===== src/rtl/axi_chan_pkg.sv =====
// Shared types for the AXI-style VALID/READY channel blocks.
// Holds the receiver state encoding and default channel widths.
package axi_chan_pkg;

    typedef enum logic [1:0] {
        EMPTY = 2'd0,
        BUSY  = 2'd1,
        FULL  = 2'd2
    } rx_state_t;

    localparam int unsigned DEF_WIDTH     = 8;
    localparam int unsigned DEF_CNT_WIDTH = 16;

endpackage


===== src/rtl/rx_channel_if.sv =====
// Bus-side and consumer-side handshake bundle of one receive channel.
// master = transmitter/consumer environment, slave = rx_channel.
interface rx_channel_if
    import axi_chan_pkg::*;
#(
    parameter int unsigned WIDTH     = DEF_WIDTH,
    parameter int unsigned CNT_WIDTH = DEF_CNT_WIDTH
) ();

    logic                 VALID;
    logic                 READY;
    logic [WIDTH-1:0]     xDATA;
    logic                 rx_en;
    logic                 rx_valid;
    logic [WIDTH-1:0]     rx_data;
    logic                 rx_ready;
    logic [CNT_WIDTH-1:0] rx_count;
    logic                 proto_err;

    modport master (
        output VALID, xDATA, rx_en, rx_ready,
        input  READY, rx_valid, rx_data, rx_count, proto_err
    );

    modport slave (
        input  VALID, xDATA, rx_en, rx_ready,
        output READY, rx_valid, rx_data, rx_count, proto_err
    );

endinterface


===== src/rtl/axi_vr_checker.sv =====
// Source-side VALID/data hold-rule monitor; usable on any VALID/READY channel.
// Once a beat is offered and stalled it must stay offered with stable data.
module axi_vr_checker #(
    parameter int unsigned WIDTH = 8
) (
    input  logic             ACLK,
    input  logic             ARESETn,
    input  logic             valid,
    input  logic             ready,
    input  logic [WIDTH-1:0] data,
    output logic             proto_err
);

    logic             armed_r;
    logic             prev_valid_r;
    logic             prev_ready_r;
    logic [WIDTH-1:0] prev_data_r;
    logic             err_r;
    logic             violation_s;

    // A stalled beat was withdrawn or its payload changed.
    always_comb begin
        violation_s = 1'b0;
        if (armed_r && prev_valid_r && !prev_ready_r) begin
            violation_s = !valid || (data != prev_data_r);
        end else begin
            violation_s = 1'b0;
        end
    end

    // History of the previous cycle and the sticky error flag.
    always_ff @(posedge ACLK or negedge ARESETn) begin
        if (!ARESETn) begin
            armed_r      <= 1'b0;
            prev_valid_r <= 1'b0;
            prev_ready_r <= 1'b0;
            prev_data_r  <= '0;
            err_r        <= 1'b0;
        end else begin
            armed_r      <= 1'b1;
            prev_valid_r <= valid;
            prev_ready_r <= ready;
            prev_data_r  <= data;
            if (violation_s) begin
                err_r <= 1'b1;
            end else begin
                err_r <= err_r;
            end
        end
    end

    assign proto_err = err_r;

endmodule


===== src/rtl/rx_channel.sv =====
// Receiving end of one VALID/READY channel: 2-entry skid buffer with registered
// READY, consumer handshake, accepted-beat counter and hold-rule checking.
module rx_channel
    import axi_chan_pkg::*;
#(
    parameter int unsigned WIDTH     = DEF_WIDTH,
    parameter int unsigned CNT_WIDTH = DEF_CNT_WIDTH
) (
    input  logic         ACLK,
    input  logic         ARESETn,
    rx_channel_if.slave  bus
);

    rx_state_t            state_r;
    logic [WIDTH-1:0]     out_r;
    logic [WIDTH-1:0]     skid_r;
    logic                 ready_r;
    logic                 valid_r;
    logic [CNT_WIDTH-1:0] count_r;
    logic                 in_hs_s;
    logic                 out_hs_s;
    logic                 err_s;

    // Handshake qualifiers for the bus side and the consumer side.
    always_comb begin
        in_hs_s  = bus.VALID && ready_r;
        out_hs_s = valid_r && bus.rx_ready;
    end

    // Buffer FSM; READY is dropped one cycle early so skid_r catches the in-flight beat.
    always_ff @(posedge ACLK or negedge ARESETn) begin
        if (!ARESETn) begin
            state_r <= EMPTY;
            out_r   <= '0;
            skid_r  <= '0;
            ready_r <= 1'b0;
            valid_r <= 1'b0;
        end else begin
            case (state_r)
                EMPTY: begin
                    ready_r <= bus.rx_en;
                    if (in_hs_s) begin
                        state_r <= BUSY;
                        out_r   <= bus.xDATA;
                        valid_r <= 1'b1;
                    end else begin
                        state_r <= EMPTY;
                        valid_r <= 1'b0;
                    end
                end
                BUSY: begin
                    if (in_hs_s && !out_hs_s) begin
                        state_r <= FULL;
                        skid_r  <= bus.xDATA;
                        ready_r <= 1'b0;
                    end else if (in_hs_s && out_hs_s) begin
                        out_r   <= bus.xDATA;
                        ready_r <= bus.rx_en;
                    end else if (out_hs_s) begin
                        state_r <= EMPTY;
                        valid_r <= 1'b0;
                        ready_r <= bus.rx_en;
                    end else begin
                        ready_r <= bus.rx_en;
                    end
                end
                FULL: begin
                    if (out_hs_s) begin
                        state_r <= BUSY;
                        out_r   <= skid_r;
                        ready_r <= bus.rx_en;
                    end else begin
                        ready_r <= 1'b0;
                    end
                end
                default: begin
                    state_r <= EMPTY;
                    valid_r <= 1'b0;
                    ready_r <= 1'b0;
                end
            endcase
        end
    end

    // Accepted-beat counter, wraps naturally.
    always_ff @(posedge ACLK or negedge ARESETn) begin
        if (!ARESETn) begin
            count_r <= '0;
        end else if (in_hs_s) begin
            count_r <= count_r + {{(CNT_WIDTH-1){1'b0}}, 1'b1};
        end else begin
            count_r <= count_r;
        end
    end

    axi_vr_checker #(.WIDTH(WIDTH)) u_checker (
        .ACLK      (ACLK),
        .ARESETn   (ARESETn),
        .valid     (bus.VALID),
        .ready     (ready_r),
        .data      (bus.xDATA),
        .proto_err (err_s)
    );

    assign bus.READY     = ready_r;
    assign bus.rx_valid  = valid_r;
    assign bus.rx_data   = out_r;
    assign bus.rx_count  = count_r;
    assign bus.proto_err = err_s;

endmodule


===== src/flat_wrapper.sv =====
// flat-port wrapper written by rule: the top's interface ports become plain ports
module rx_channel_flat import axi_chan_pkg::*;
#(
    parameter int unsigned WIDTH     = DEF_WIDTH,
    parameter int unsigned CNT_WIDTH = DEF_CNT_WIDTH
)
  (ACLK, ARESETn, bus_VALID, bus_xDATA, bus_rx_en, bus_rx_ready, bus_READY, bus_rx_valid, bus_rx_data, bus_rx_count, bus_proto_err);
  rx_channel_if #(.WIDTH(WIDTH), .CNT_WIDTH(CNT_WIDTH)) bus_i ();
  input  logic ACLK;
  input  logic ARESETn;
  input wire logic [$bits(bus_i.VALID)-1:0] bus_VALID;
  input wire logic [$bits(bus_i.xDATA)-1:0] bus_xDATA;
  input wire logic [$bits(bus_i.rx_en)-1:0] bus_rx_en;
  input wire logic [$bits(bus_i.rx_ready)-1:0] bus_rx_ready;
  output wire logic [$bits(bus_i.READY)-1:0] bus_READY;
  output wire logic [$bits(bus_i.rx_valid)-1:0] bus_rx_valid;
  output wire logic [$bits(bus_i.rx_data)-1:0] bus_rx_data;
  output wire logic [$bits(bus_i.rx_count)-1:0] bus_rx_count;
  output wire logic [$bits(bus_i.proto_err)-1:0] bus_proto_err;
  assign bus_i.VALID = bus_VALID;
  assign bus_i.xDATA = bus_xDATA;
  assign bus_i.rx_en = bus_rx_en;
  assign bus_i.rx_ready = bus_rx_ready;
  assign bus_READY = bus_i.READY;
  assign bus_rx_valid = bus_i.rx_valid;
  assign bus_rx_data = bus_i.rx_data;
  assign bus_rx_count = bus_i.rx_count;
  assign bus_proto_err = bus_i.proto_err;
  rx_channel #(.WIDTH(WIDTH), .CNT_WIDTH(CNT_WIDTH)) u_core (.ACLK(ACLK), .ARESETn(ARESETn), .bus(bus_i));
endmodule

===== config.mk =====
export PLATFORM = ihp-sg13g2
export DESIGN_NAME = rx_channel_flat
export DESIGN_NICKNAME = d
export VERILOG_FILES = /design/src/rtl/axi_chan_pkg.sv /design/src/rtl/rx_channel_if.sv /design/src/rtl/axi_vr_checker.sv /design/src/rtl/rx_channel.sv /design/src/flat_wrapper.sv
export SDC_FILE = /design/constraint.sdc
export NUM_CORES = 1
export LEC_CHECK = 0
export BUFFER_PORTS_ARGS = -buffer_cell sg13g2_buf_4
export CAP_MARGIN = 10
export CORE_MARGIN = 25
export CORE_UTILIZATION = 59
export DETAILED_ROUTE_END_ITERATION = 16
export PLACE_DENSITY = 0.95
export SYNTH_ARGS = -nofsm -noshare
export SYNTH_HDL_FRONTEND = slang
export SYNTH_SLANG_ARGS = --single-unit

===== constraint.sdc =====
create_clock -name ACLK -period 2 [get_ports ACLK]
set_input_delay 0.4 -clock ACLK [delete_from_list [all_inputs] [get_ports ACLK]]
set_output_delay 0.4 -clock ACLK [all_outputs]
set_load 0.05 [all_outputs]

Word-level counts from Yosys, hierarchy flattened
Index checks and enable logic that the tools add are counted.
{"block": "word_totals", "reg_bits": 48, "in_bits": 13, "output_inout_bits": 27, "wordCells": 60}
{"block": "classes", "n_addsub": 1, "n_eq_ne": 11, "muxes": 20, "n_bitwise": 1, "n_reduce_logical": 16}
{"op": "$mux W8", "n": 4}
{"op": "$pmux W8 S3", "n": 1}
{"op": "$add A16 B1 Y16 const B", "n": 1}
{"op": "$mux W1", "n": 8}
{"op": "$mux W2", "n": 4}
{"op": "$ne A2 B1 Y1 const B", "n": 4}
{"op": "$ne A8 B8 Y1", "n": 1}
{"op": "$logic_and A1 B1 Y1", "n": 6}
{"op": "$pmux W1 S3", "n": 2}
{"op": "$pmux W2 S3", "n": 1}
{"op": "$reduce_and A5 Y1", "n": 1}
{"op": "$ne A2 B2 Y1 const B", "n": 2}
{"op": "$reduce_and A4 Y1", "n": 1}
{"op": "$logic_not A1 Y1", "n": 3}
{"op": "$ne A3 B1 Y1 const B", "n": 1}
{"op": "$ne A3 B2 Y1 const B", "n": 1}
{"op": "$reduce_and A3 Y1", "n": 1}
{"op": "$reduce_bool A3 Y1", "n": 1}
{"op": "$eq A2 B1 Y1 const B", "n": 1}
{"op": "$eq A2 B2 Y1 const B", "n": 1}
{"op": "$logic_not A2 Y1", "n": 1}
{"op": "$reduce_and A2 Y1", "n": 1}
{"op": "$logic_or A1 B1 Y1", "n": 1}
{"op": "$not A1 Y1", "n": 1}

Longest topological paths before layout
Gate-level depths: netlist of the first run.
{"block": "logic_depth", "ltp_word": 5, "ltp_mapped": 5, "ltp_nobuf": 4}

Hierarchy
Synthesis of the first run repeated with hierarchy kept, for this count alone.
{"block": "hier_totals", "cells_unflattened": 152, "area_unflattened_um2": 3646.9}
{"module": "rx_channel", "n_inst": 1, "cells_each": 124, "area_each_um2": 2872.2, "seq_area_each_um2": 1763.6}
{"module": "axi_vr_checker", "n_inst": 1, "cells_each": 28, "area_each_um2": 774.7, "seq_area_each_um2": 587.9}

Worst setup path before layout of the first run
OpenSTA, ideal clock, no wires.
{"block": "synth_path", "kind": "register to register", "startpoint": "reg u_core.count_r[0], in the netlist u_core.bus.rx_count[0]", "endpoint": "reg u_core.count_r[15], in the netlist u_core.bus.rx_count[15]", "setup_time_ns": 0.129, "t_arrival_ns": 1.235, "t_required_ns": 1.871, "slack_ns": 0.636, "path_stages_with_launch": 5, "path_buffers": 0, "synth_period_minus_slack_ns": 1.364, "cell_sequence": "dfrbpq_1 nand4_1 nor4_2 nand4_1 xnor2_1"}
{"block": "synth_between", "elab_chain_cells": 1}
{"item": "start, declared", "line": "rx_channel.sv:19", "source": "logic [CNT_WIDTH-1:0] count_r;"}
{"item": "start signal, assigned", "line": "rx_channel.sv:90", "source": "count_r <= count_r + {{(CNT_WIDTH-1){1'b0}}, 1'b1};"}
{"item": "start signal, assigned", "line": "rx_channel.sv:92", "source": "count_r <= count_r;"}
{"item": "$add A16 B1 Y16", "line": "rx_channel.sv:90"}
Every way passes these cells.
A chain may end at the register's enable or synchronous reset.

Worst setup path in the final report of the first run
Ends and elaborated chain as after synthesis.

==> metrics.txt, run 1 <==
Pre-antenna DRT Iters=4; CTS H-Tree Depth=3; period utilization=0.6806; run status=finished, final reports clean; Core Area=between 5000 and 6000 um^2; Die Width=between 100 and 150 um; Combinational Power Share=0.274; CTS root buf=buf_4; fmax=about 730 MHz; ratio of cells with drive above 1 in the final layout=0.2404; # setup viols final=0; Sw Share=0.2547; Tot GR Track Use=0.05565; slowest stage delay, CP=between 0.3 and 0.4 ns; TritonCTS clock tree=built; max-fanout violation count=0; CTS Buf Count=9; first-pass GRT wire length=slightly below 10000 um; Fill cells=230; measured slew at the worst slew-check pin=~0.51 ns; Flop pwr share=0.607; Congestion Overflow GR=0; die area=roughly 17000 um^2; Slew headroom=0.7985; #FFs+latches synth=between 40 and 50; Hold Crit Class=register to register; Slew Viols, Final=0; Clock Latency Late Sink=~0.22 ns; Worst path slowest cell=nand4_1; synth unique cells=23; Max VDD drop=roughly 4200 uV; Clk network pwr share=0.120; worst setup path category=register to register; post-DR vias/cell=between 6 and 7; vias in the first global route=around 1400; initial core utilization=0.6199; CTS sink cnt=48; Cell Area, Placed=about 4300 um^2; Avg Inst Size Synth=around 24 um^2; vias post-DR=roughly 1300; clk_skew=0.003975 ns; Worst Setup Start Kind=register; Avg WL per Cell=slightly below 30 um; Max Buffers Root-to-Sink=2; Req. time, crit path=approximately 2.1 ns; Post-Route WL=just over 6000 um; starting DRC count in detailed routing=96; IO Count=40; crit path capture type=register; CP arrival=1.46 ns; Pwr per Cell Area=about 660 nW/um^2; pre-CTS setup slack=0.4589 ns; Int Power=between 0.002 and 0.0025 W; clock-pin slew on the worst setup and hold paths=~0.040 ns; Setup TNS Final=0 ns; residual DRC count=0; nets=about 220; Finished Cell Area=roughly 4400 um^2; largest net degree at the start of global routing=9; RSZ-0062 raised after global routing=false; Mapped Cells=between 150 and 200; post-route minimum period=1.361 ns; crit-path most repeated cell=nand4_1; routability congestion estimate=0.4784; initial antenna violation count=0; Post-CTS Resized=0; Hold Buf Count CTS=0; Fin. Hold Viols=0; Worst Slack Setup Final=~0.64 ns; Die Ht=roughly 130 um; number of routed nets with antenna violations=0; Yosys warning count=1; Post-Syn Area=between 3000 and 4000 um^2; worst-path maximum fanout=6; sequential-to-total area share from yosys stat=0.6413; hold_ws=around 0.27 ns; port bufs=39; # Taps=0; Setup Buffers After CTS=0; row count=20; crit path cell chain=nand4_1 -> nor4_2 -> nand4_1 -> xnor2_1; leakage=129.2 nW; Max Cap Viol=0; Core Util, Final=0.7463; Sw Pwr=about 0.00074 W; Main synth FF type=dfrbpq_1; DP Wirelength=4934 um; area grow syn2layout=20.39%; syn nets=~170; Antenna diodes=0
## worst max-delay path, delay by kind of cell, from the launching register on
| kind | cells | cell delay [ns] |
|---|---|---|
| XOR/XNOR | 1 | 0.13 |
| flip-flops | 1 | 0.24 |
| AND/OR/NAND/NOR | 3 | 0.87 |
## power by group through the flow
| stage | sequential, W | combinational [W] | clock, W |
|---|---|---|---|
| 4_1_cts | 0.00177 | 0.000807 | 0.000360 |
| 6_report | 0.00177 | 0.000798 | 0.000349 |
| 3_5_place_dp | 0.00178 | 0.000803 | 0 |
| 2_1_floorplan | 0.00199 | 0.000291 | 0 |
| 5_1_grt | 0.00179 | 0.000851 | 0.000400 |
| 3_3_place_gp | 0.00177 | 0.000779 | 0 |
## routing by layer
layer | wire length, um | global-route usage | up-vias
Metal1 | - | - | 682
Metal2 | 3526 | 0.1563 | 628
Metal3 | 2420 | 0.07486 | 35
Metal4 | 253 | 0.001426 | 0
Metal5 | 0 | 0 | -
## synthesized netlist by cell type, types with 2 or more instances
cell       n  share of area
a21oi_1    8          0.020
nand2_1   10          0.020
xor2_1     9          0.036
nand2b_1   3         0.0074
nand3_1    7          0.017
nor3_1     2         0.0049
or2_1      3         0.0074
xnor2_1   15          0.059
inv_1      3         0.0045
nand4_1    6          0.018
buf_1      2         0.0040
dfrbpq_1  48           0.64
mux2_1    24           0.12
nor4_2     2          0.012
nor2_1     3         0.0059
## state kept, by name (all words and copies together) (netlist names)
| register | flops |
|---|---|
| u_core.bus.READY | 1 |
| u_core.u_checker.prev_ready_r | 1 |
| u_core.state_r | 2 |
| u_core.u_checker.armed_r | 1 |
| u_core.u_checker.prev_data_r | 8 |
| u_core.bus.rx_valid | 1 |
| u_core.skid_r | 8 |
| u_core.bus.rx_count | 16 |
| u_core.u_checker.proto_err | 1 |
| u_core.bus.rx_data | 8 |
| u_core.u_checker.prev_valid_r | 1 |
## logic make-up (layout without fill, tap and decap cells)
logic type,after synthesis,after routing,share of synthesized area
other,1,1,0.001979
xor gates and xnor gates,24,24,0.09500
AOI/OAI and AO/OA,10,10,0.02721
buffers and inverters,5,60,0.008412
and+or+nand+nor,41,41,0.1074
muxes,24,24,0.1188
DFF,48,48,0.6413
## cell usage in the layout (no fill, tap or decap), types with 6 or more instances in the layout
cell      netlist  routed
a21oi_1         8       8
buf_1           2       9
buf_4           0      48
dfrbpq_1       48      48
mux2_1         24      24
nand2_1        10      10
nand3_1         7       7
nand4_1         6       6
xnor2_1        15      15
xor2_1          9       9
## stage by stage
| stage | total power, W | cells |
|---|---|---|
| floorplan | 0.002277 | 153 |
| global placement | 0.002547 | 199 |
| detailed placement | 0.002587 | 199 |
| CTS | 0.002935 | 208 |
| global route | 0.003041 | 208 |
| finish | 0.002915 | 208 |
## final cells by class
cell class,instances,area (um^2),share of cell area
clock buffer,9,130.6,0.02959
inverter,3,16.33,0.003699
multi-input combinational,99,1277,0.2894
sequential,48,2351,0.5327
tie,1,7.258,0.001644
timing repair buffer,48,631.4,0.1430
## worst paths after layout
check                                           endpoint                   start  slack, ns  depth (start not counted)
setup / recovery                 u_core.bus.rx_count[15]  u_core.bus.rx_count[0]       0.64                          4
min in group asynchronous              u_core.state_r[0]                 ARESETn       0.36                          1
hold reg to reg            u_core.u_checker.prev_ready_r        u_core.bus.READY       0.27                          0
setup reg to reg                 u_core.bus.rx_count[15]  u_core.bus.rx_count[0]       0.64                          4
hold / removal             u_core.u_checker.prev_ready_r        u_core.bus.READY       0.27                          0
max in group asynchronous          u_core.bus.rx_data[6]                 ARESETn       1.09                          3
Note: power is estimated with default switching activity, not from simulation.
==> run 2: changes to the inputs <==
Settings changed: ABC_AREA from default to 1, CORE_UTILIZATION 59 to 49, PLACE_DENSITY 0.95 to 0.89.
Clock period 2 ns to 1.25 ns, I/O delays scaled along.
==> run 2 against run 1 <==
The flow now finishes with violations (negative setup slack). Clock skew down 0.00054 ns. Register-to-register slack got worse by 0.68 ns. First-iteration DRC count down 11%. Largest power group unchanged. Total power fell by 4.3%. Critical path type unchanged. Critical endpoint is now u_core.bus.rx_count[14]. Sequential cell count unchanged. Maximum frequency up 5.3%.
==> metrics.txt, run 2 <==
run status=complete, but fails checks (was finished, final reports clean); violated checks=negative setup slack; CP arrival=1.40 ns (was 1.46 ns); slowest stage delay, CP=0.20 ns (was 0.37 ns); number of routed nets with antenna violations=0 (unchanged); Post-Syn Area=3594 um^2 (was 3667 um^2); measured slew at the worst slew-check pin=0.2241 ns (was 0.5053 ns); Crit path buffers/inverters=0 (unchanged); period utilization=1.034 (was 0.6806); Slew headroom=0.9106 (was 0.7985); clk_skew=0.003438 ns (was 0.003975 ns); Antenna diodes=0 (unchanged); top-count cell post-synth=dfrbpq_1 (unchanged); Setup TNS Final=-0.09414 ns (was 0 ns); CTS sink cnt=48 (unchanged); routability congestion estimate=0.5231 (was 0.4784); fmax=773.3 MHz (was 734.7 MHz); Core Area=7065 um^2 (was 5915 um^2); port bufs=39 (unchanged); Max Cap Viol=0 (unchanged); starting DRC count in detailed routing=85 (was 96); ratio of cells with drive above 1 in the final layout=0.2169 (was 0.2404); Worst Setup Start Kind=register (unchanged); most frequent cells in the layout=buf_4 (48), dfrbpq_1 (45), buf_1 (35) (was buf_4 (48), dfrbpq_1 (48), mux2_1 (24)); Synth top area share=0.6542 (was 0.6413); post-DR vias/cell=5.449 (was 6.466); worst setup path category=register to register (unchanged); Fin. Hold Viols=0 (unchanged); row count=22 (was 20); reg-to-reg startpoint=u_core.bus.READY (was u_core.bus.rx_count[0]); post-route minimum period=1.293 ns (was 1.361 ns); R2R setup slack=-0.04 ns (was 0.64 ns); Main synth FF type=dfrbpq_1 (unchanged); vias in the first global route=1555 (was 1422); Avg WL per Cell=22.95 um (was 29.81 um); initial core utilization=0.5087 (was 0.6199); Max VDD drop=5050 uV (was 4250 uV); CTS Buf Count=9 (unchanged); Fill cells=355 (was 230); Tot GR Track Use=0.05014 (was 0.05565); Pwr per Cell Area=613.1 nW/um^2 (was 660.3 nW/um^2); leakage=186.0 nW (was 129.2 nW); TritonCTS clock tree=built (unchanged); #FFs+latches synth=48 (unchanged); CTS root buf=buf_4 (unchanged); max-fanout violation count=0 (unchanged); initial antenna violation count=0 (unchanged); Worst Slack Setup Final=-0.04308 ns (was 0.6389 ns); CTS H-Tree Depth=3 (unchanged); Die Ht=135.6 um (was 128.8 um); nets=280 (was 223); residual DRC count=0 (unchanged); crit path capture type=register (unchanged); syn nets=203 (was 166); first-pass GRT wire length=10020 um (was 9727 um); Req. time, crit path=1.36 ns (was 2.10 ns); Pre-antenna DRT Iters=4 (unchanged); crit path cell chain=nand2_2 -> nor2_2 -> nand4_1 -> nor3_2 -> nand4_1 -> nor3_2 -> nand3_1 -> xnor2_1 (was nand4_1 -> nor4_2 -> nand4_1 -> xnor2_1); # setup viols final=4 (was 0); synth unique cells=20 (was 23); area grow syn2layout=26.65% (was 20.39%); die area=18400 um^2 (was 16600 um^2); Avg Inst Size Synth=18.92 um^2 (was 23.97 um^2); worst-path maximum fanout=4 (was 6); Worst path slowest cell=dfrbpq_2 (was nand4_1); RSZ-0062 raised after global routing=true (was false); sequential-to-total area share from yosys stat=0.6542 (was 0.6413); Worst setup startpoint=u_core.bus.READY (was u_core.bus.rx_count[0]); Slew Viols, Final=0 (unchanged); IO Count=40 (unchanged); DP Wirelength=5050 um (was 4934 um); commonest cells in the netlist=dfrbpq_1 (48), inv_1 (23), a21oi_1 (22), nor2_1 (22), o21ai_1 (18) (was dfrbpq_1 (48), mux2_1 (24), xnor2_1 (15)); vias post-DR=1482 (was 1345); Yosys warning count=1 (unchanged); Die Width=135.6 um (was 128.8 um); commonest non-fill, non-tap cell in the layout=buf_4; Hold Crit Class=primary input to register (was register to register); max reg flops=16 (unchanged); Mapped Cells=190 (was 153); clock-pin slew on the worst setup and hold paths=0.05 ns (was 0.04 ns); dominant cell type by area after synthesis=dfrbpq_1 (unchanged); hold wc startpoint=bus_xDATA[6] (was u_core.bus.READY); fin cells=272 (was 208); Congestion Overflow GR=0 (unchanged); Inst Count DP=253 (was 199); hold_ws=0.1134 ns (was 0.2670 ns); Max Buffers Root-to-Sink=2 (unchanged); Area contributors post-synth=dfrbpq_1 (65%), a21oi_1 (5.6%), o21ai_1 (4.5%), nor2_1 (4.4%), xnor2_1 (3.6%) (was dfrbpq_1 (64%), mux2_1 (12%), xnor2_1 (5.9%), xor2_1 (3.6%), a21oi_1 (2.0%)); # Taps=0 (unchanged); crit-path leading delay family=simple AND/OR/NAND/NOR gates (unchanged); largest net degree at the start of global routing=9 (unchanged); Post-Route WL=6243 um (was 6200 um); Clock Latency Late Sink=0.23 ns (was 0.22 ns)
==> run 2: cell types whose count changed in the layout (fill, tap and decap cells not counted), moves of 4 or more <==
cell	before	now
mux2_1	24	0
xnor2_1	15	9
a21oi_1	8	22
inv_1	3	23
nor2b_1	1	5
nor2_1	3	22
o21ai_1	0	18
buf_1	9	35
==> run 2: power by group <==
group | internal [W] | switching (W) | total (W)
logic | 0.0000340 | 0.0000441 | 0.0000781
clock network | 0.000327 | 0.000324 | 0.000651
registers | 0.00206 | 0.00000431 | 0.00206
total | 0.00242 | 0.000372 | 0.00279
==> run 2: worst paths after layout <==
kind                                                         to  cells after the start
worst min register to register    u_core.u_checker.prev_ready_r                      0
worst max register to register          u_core.bus.rx_count[14]                      8
min in group asynchronous                   u_core.bus.rx_valid                      1
worst max-delay path                    u_core.bus.rx_count[14]                      8
max in group asynchronous            u_core.u_checker.proto_err                      3
worst min-delay path            u_core.u_checker.prev_data_r[6]                      1
==> run 2: cell type report <==
type | instances | area, um^2 | share of cell area
repair buffers | 70 | 796.5 | 0.1750
inverters | 23 | 125.2 | 0.02750
tie cells | 1 | 7.258 | 0.001594
clock buffers | 16 | 181.4 | 0.03986
flip-flops and latches | 48 | 2357 | 0.5177
multi-input cells | 114 | 1085 | 0.2383
==> run 2: cell families (layout without fill, tap and decap cells) <==
family / count (synthesis) / in the layout / synth area share
flops: 48 / 48 / 0.6542
simple gates: 57 / 57 / 0.1333
xor+xnor: 15 / 15 / 0.06058
other cells: 1 / 1 / 0.002019
compound gates: 42 / 42 / 0.1070
buf+inv: 27 / 109 / 0.04291
==> run 2: stage by stage <==
| stage | instance area, um^2 | utilization | power [W] | setup WS [ns] |
|---|---|---|---|---|
| after floorplan | 3600 | - | 0.002110 | -0.3268 |
| after global placement | 4345 | 0.6150 | 0.002164 | -0.07959 |
| after detailed placement | 4345 | 0.6150 | 0.002167 | -0.1459 |
| after CTS | 4534 | 0.6418 | 0.002813 | -0.009233 |
| after global routing | 4552 | 0.6443 | 0.002878 | -0.1805 |
| final | 4552 | 0.6443 | 0.002791 | -0.04308 |
==> run 2: per-layer routing <==
layer | vias to the layer above | global-route usage | routed length [um]
Metal1 | 821 | - | -
Metal2 | 640 | 0.1346 | 3503
Metal4 | 0 | 0 | 83
Metal5 | - | 0 | 0
Metal3 | 21 | 0.07300 | 2657
==> run 2: timing repair <==
action	in CTS	in global routing
setup endpoints to repair	3	7
setup buffers	1	4
hold buffers	0	0
pin swaps	0	5
gates resized for setup	0	1
==> run 3: changes to the inputs <==
Settings changed: RECOVER_POWER from default to 25.
==> run 3 against run 2 <==
The run still ends with negative setup slack unresolved. Combinational power is 9.0% lower. Clock-buffer cell count did not move. Critical path depth is the same. Cell count did not move. First-iteration DRC count decreased by 5.9%.
==> metrics.txt, run 3 (synthesis results as in run 2) <==
Worst Setup Start Kind=register (unchanged); Post-Route WL=6266 um (was 6243 um); first-pass GRT wire length=10020 um (unchanged); period utilization=1.035 (was 1.034); starting DRC count in detailed routing=80 (was 85); Slew Viols, Final=0 (unchanged); die area=18400 um^2 (unchanged); routed wire length on Metal4=80 um (was 83 um); Tot GR Track Use=0.05014 (unchanged); CTS Buf Count=9 (unchanged); DP Wirelength=5050 um (unchanged); Hold Crit Class=primary input to register (unchanged); crit path capture type=register (unchanged); area grow syn2layout=25.44% (was 26.65%); number of routed nets with antenna violations=0 (unchanged); vias in the first global route=1555 (unchanged); leakage=186.5 nW (was 186.0 nW); RSZ-0062 raised after global routing=true (unchanged); CP arrival=1.40 ns (about the same); Worst setup startpoint=u_core.bus.READY (unchanged); Worst Slack Setup Final=-0.04329 ns (was -0.04308 ns); initial core utilization=0.5087 (unchanged); reg-to-reg startpoint=u_core.bus.READY (unchanged); CTS sink cnt=48 (unchanged); area of the multi-input gates=1085 um^2 (unchanged); largest net degree at the start of global routing=9 (unchanged); commonest non-fill, non-tap cell in the layout=dfrbpq_1 (was buf_4); row count=22 (unchanged); fin cells=272 (unchanged); max-fanout violation count=0 (unchanged); # setup viols final=4 (unchanged); # Taps=0 (unchanged); post-DR vias/cell=5.474 (was 5.449); clk_skew=0.002941 ns (was 0.003438 ns); Core Area=7065 um^2 (unchanged); max reg flops=16 (unchanged); Slew headroom=0.9105 (was 0.9106); violated checks=negative setup slack (unchanged); Max VDD drop=4964 uV (was 5050 uV); Inst Count DP=253 (unchanged); vias post-DR=1489 (was 1482); Core Util, Final=0.6382 (was 0.6443); DRT Metal2 WL=3522 um (was 3503 um); Die Width=135.6 um (unchanged); pre-CTS setup slack=-0.1459 ns (unchanged); routability congestion estimate=0.5231 (unchanged); Fin. Hold Viols=0 (unchanged); nets=280 (unchanged); CTS root buf=buf_4 (unchanged); Congestion Overflow GR=0 (unchanged); initial antenna violation count=0 (unchanged); Setup TNS Final=-0.09458 ns (was -0.09414 ns); Req. time, crit path=1.36 ns (about the same); worst-path maximum fanout=4 (unchanged); IO Count=40 (unchanged); worst setup path category=register to register (unchanged); register area=2357 um^2 (unchanged); WL Metal3=2663 um (was 2657 um); residual DRC count=0 (unchanged); Antenna diodes=0 (unchanged); clock-pin slew on the worst setup and hold paths=0.05 ns (about the same); Max Cap Viol=0 (unchanged); Avg WL per Cell=23.04 um (was 22.95 um); Clock Latency Late Sink=0.23 ns (about the same); Setup crit end=u_core.bus.rx_count[14] (unchanged); measured slew at the worst slew-check pin=0.2244 ns (was 0.2241 ns); Reg2Reg Capture Point=u_core.bus.rx_count[14] (unchanged); TritonCTS clock tree=built (unchanged); R2R setup slack=-0.04 ns (about the same); port bufs=39 (unchanged); Fill cells=361 (was 355); ratio of cells with drive above 1 in the final layout=0.1838 (was 0.2169); post-route minimum period=1.293 ns (about the same); fmax=773.2 MHz (was 773.3 MHz); most frequent cells in the layout=dfrbpq_1 (45), buf_1 (41), buf_4 (39) (was buf_4 (48), dfrbpq_1 (45), buf_1 (35)); Max Buffers Root-to-Sink=2 (unchanged); Pwr per Cell Area=617.6 nW/um^2 (was 613.1 nW/um^2); Die Ht=135.6 um (unchanged); Pre-antenna DRT Iters=4 (unchanged); CTS H-Tree Depth=3 (unchanged); worst reg-to-reg path cell count=8 (unchanged); run status=complete, but fails checks (unchanged)
## run 3: cell types whose count changed in the layout (fill, tap and decap cells not counted), sizes merged
| cell | previous run | this run |
|---|---|---|
| dlygate4sd2 | 0 | 3 |
| buf | 86 | 83 |
## run 3: stage by stage
stage	power [W]	cell area, um^2	hold WS (ns)
final	0.002784	4509	0.1404
after global routing	0.002871	4509	0.1260
after CTS	0.002813	4534	0.1022
after detailed placement	0.002167	4345	0.2179
after global placement	0.002164	4345	0.2143
after floorplan	0.002110	3600	0.2687
## run 3: worst min path at each step
stage                                 from  cells past startpoint  slack, ns                               to
after CTS                     bus_xDATA[6]                      1       0.10  u_core.u_checker.prev_data_r[6]
after floorplan           u_core.skid_r[0]                      2       0.27                 u_core.skid_r[0]
after global placement    u_core.bus.READY                      0       0.21    u_core.u_checker.prev_ready_r
after detailed placement  u_core.bus.READY                      0       0.22    u_core.u_checker.prev_ready_r
after global routing          bus_xDATA[3]                      1       0.13  u_core.u_checker.prev_data_r[3]
final                         bus_xDATA[2]                      1       0.14  u_core.u_checker.prev_data_r[2]
## run 3: critical path: stages (launching register included)
cell and delay, ns:
dfrbpq_2 0.20, nand2_2 0.06, nor2_2 0.06, nand4_1 0.14, nor3_2 0.14, nand4_1 0.16, nor3_2 0.17, nand3_1 0.14
xnor2_1 0.11
## run 3: layout make-up
type                            instances  area share
Tie cell                                1    0.001610
Sequential cell                        48      0.5227
Timing Repair Buffer                   70      0.1670
Clock buffer                           16     0.04024
Inverter                               23     0.02777
Multi-Input combinational cell        114      0.2406
## run 3: layer usage
layer	GRT usage	part of all wire	vias to the layer above
Metal5	0	0	-
Metal4	0	0.013	0
Metal3	0.07300	0.42	18
Metal2	0.1346	0.56	651
Metal1	-	-	820
## run 3: power breakdown
group	internal (W)	total (W)	switching [W]
sequential	0.00206	0.00206	0.00000437
clock	0.000327	0.000651	0.000324
combinational	0.0000270	0.0000711	0.0000440
total	0.00241	0.00278	0.000372
## run 3: timing repair
| item | 4_1_cts | 5_1_grt |
|---|---|---|
| setup buffers | 1 | 4 |
| gates resized for setup | 0 | 1 |
| pin swaps | 0 | 5 |
| hold buffers | 0 | 0 |
| setup endpoints to repair | 3 | 7 |
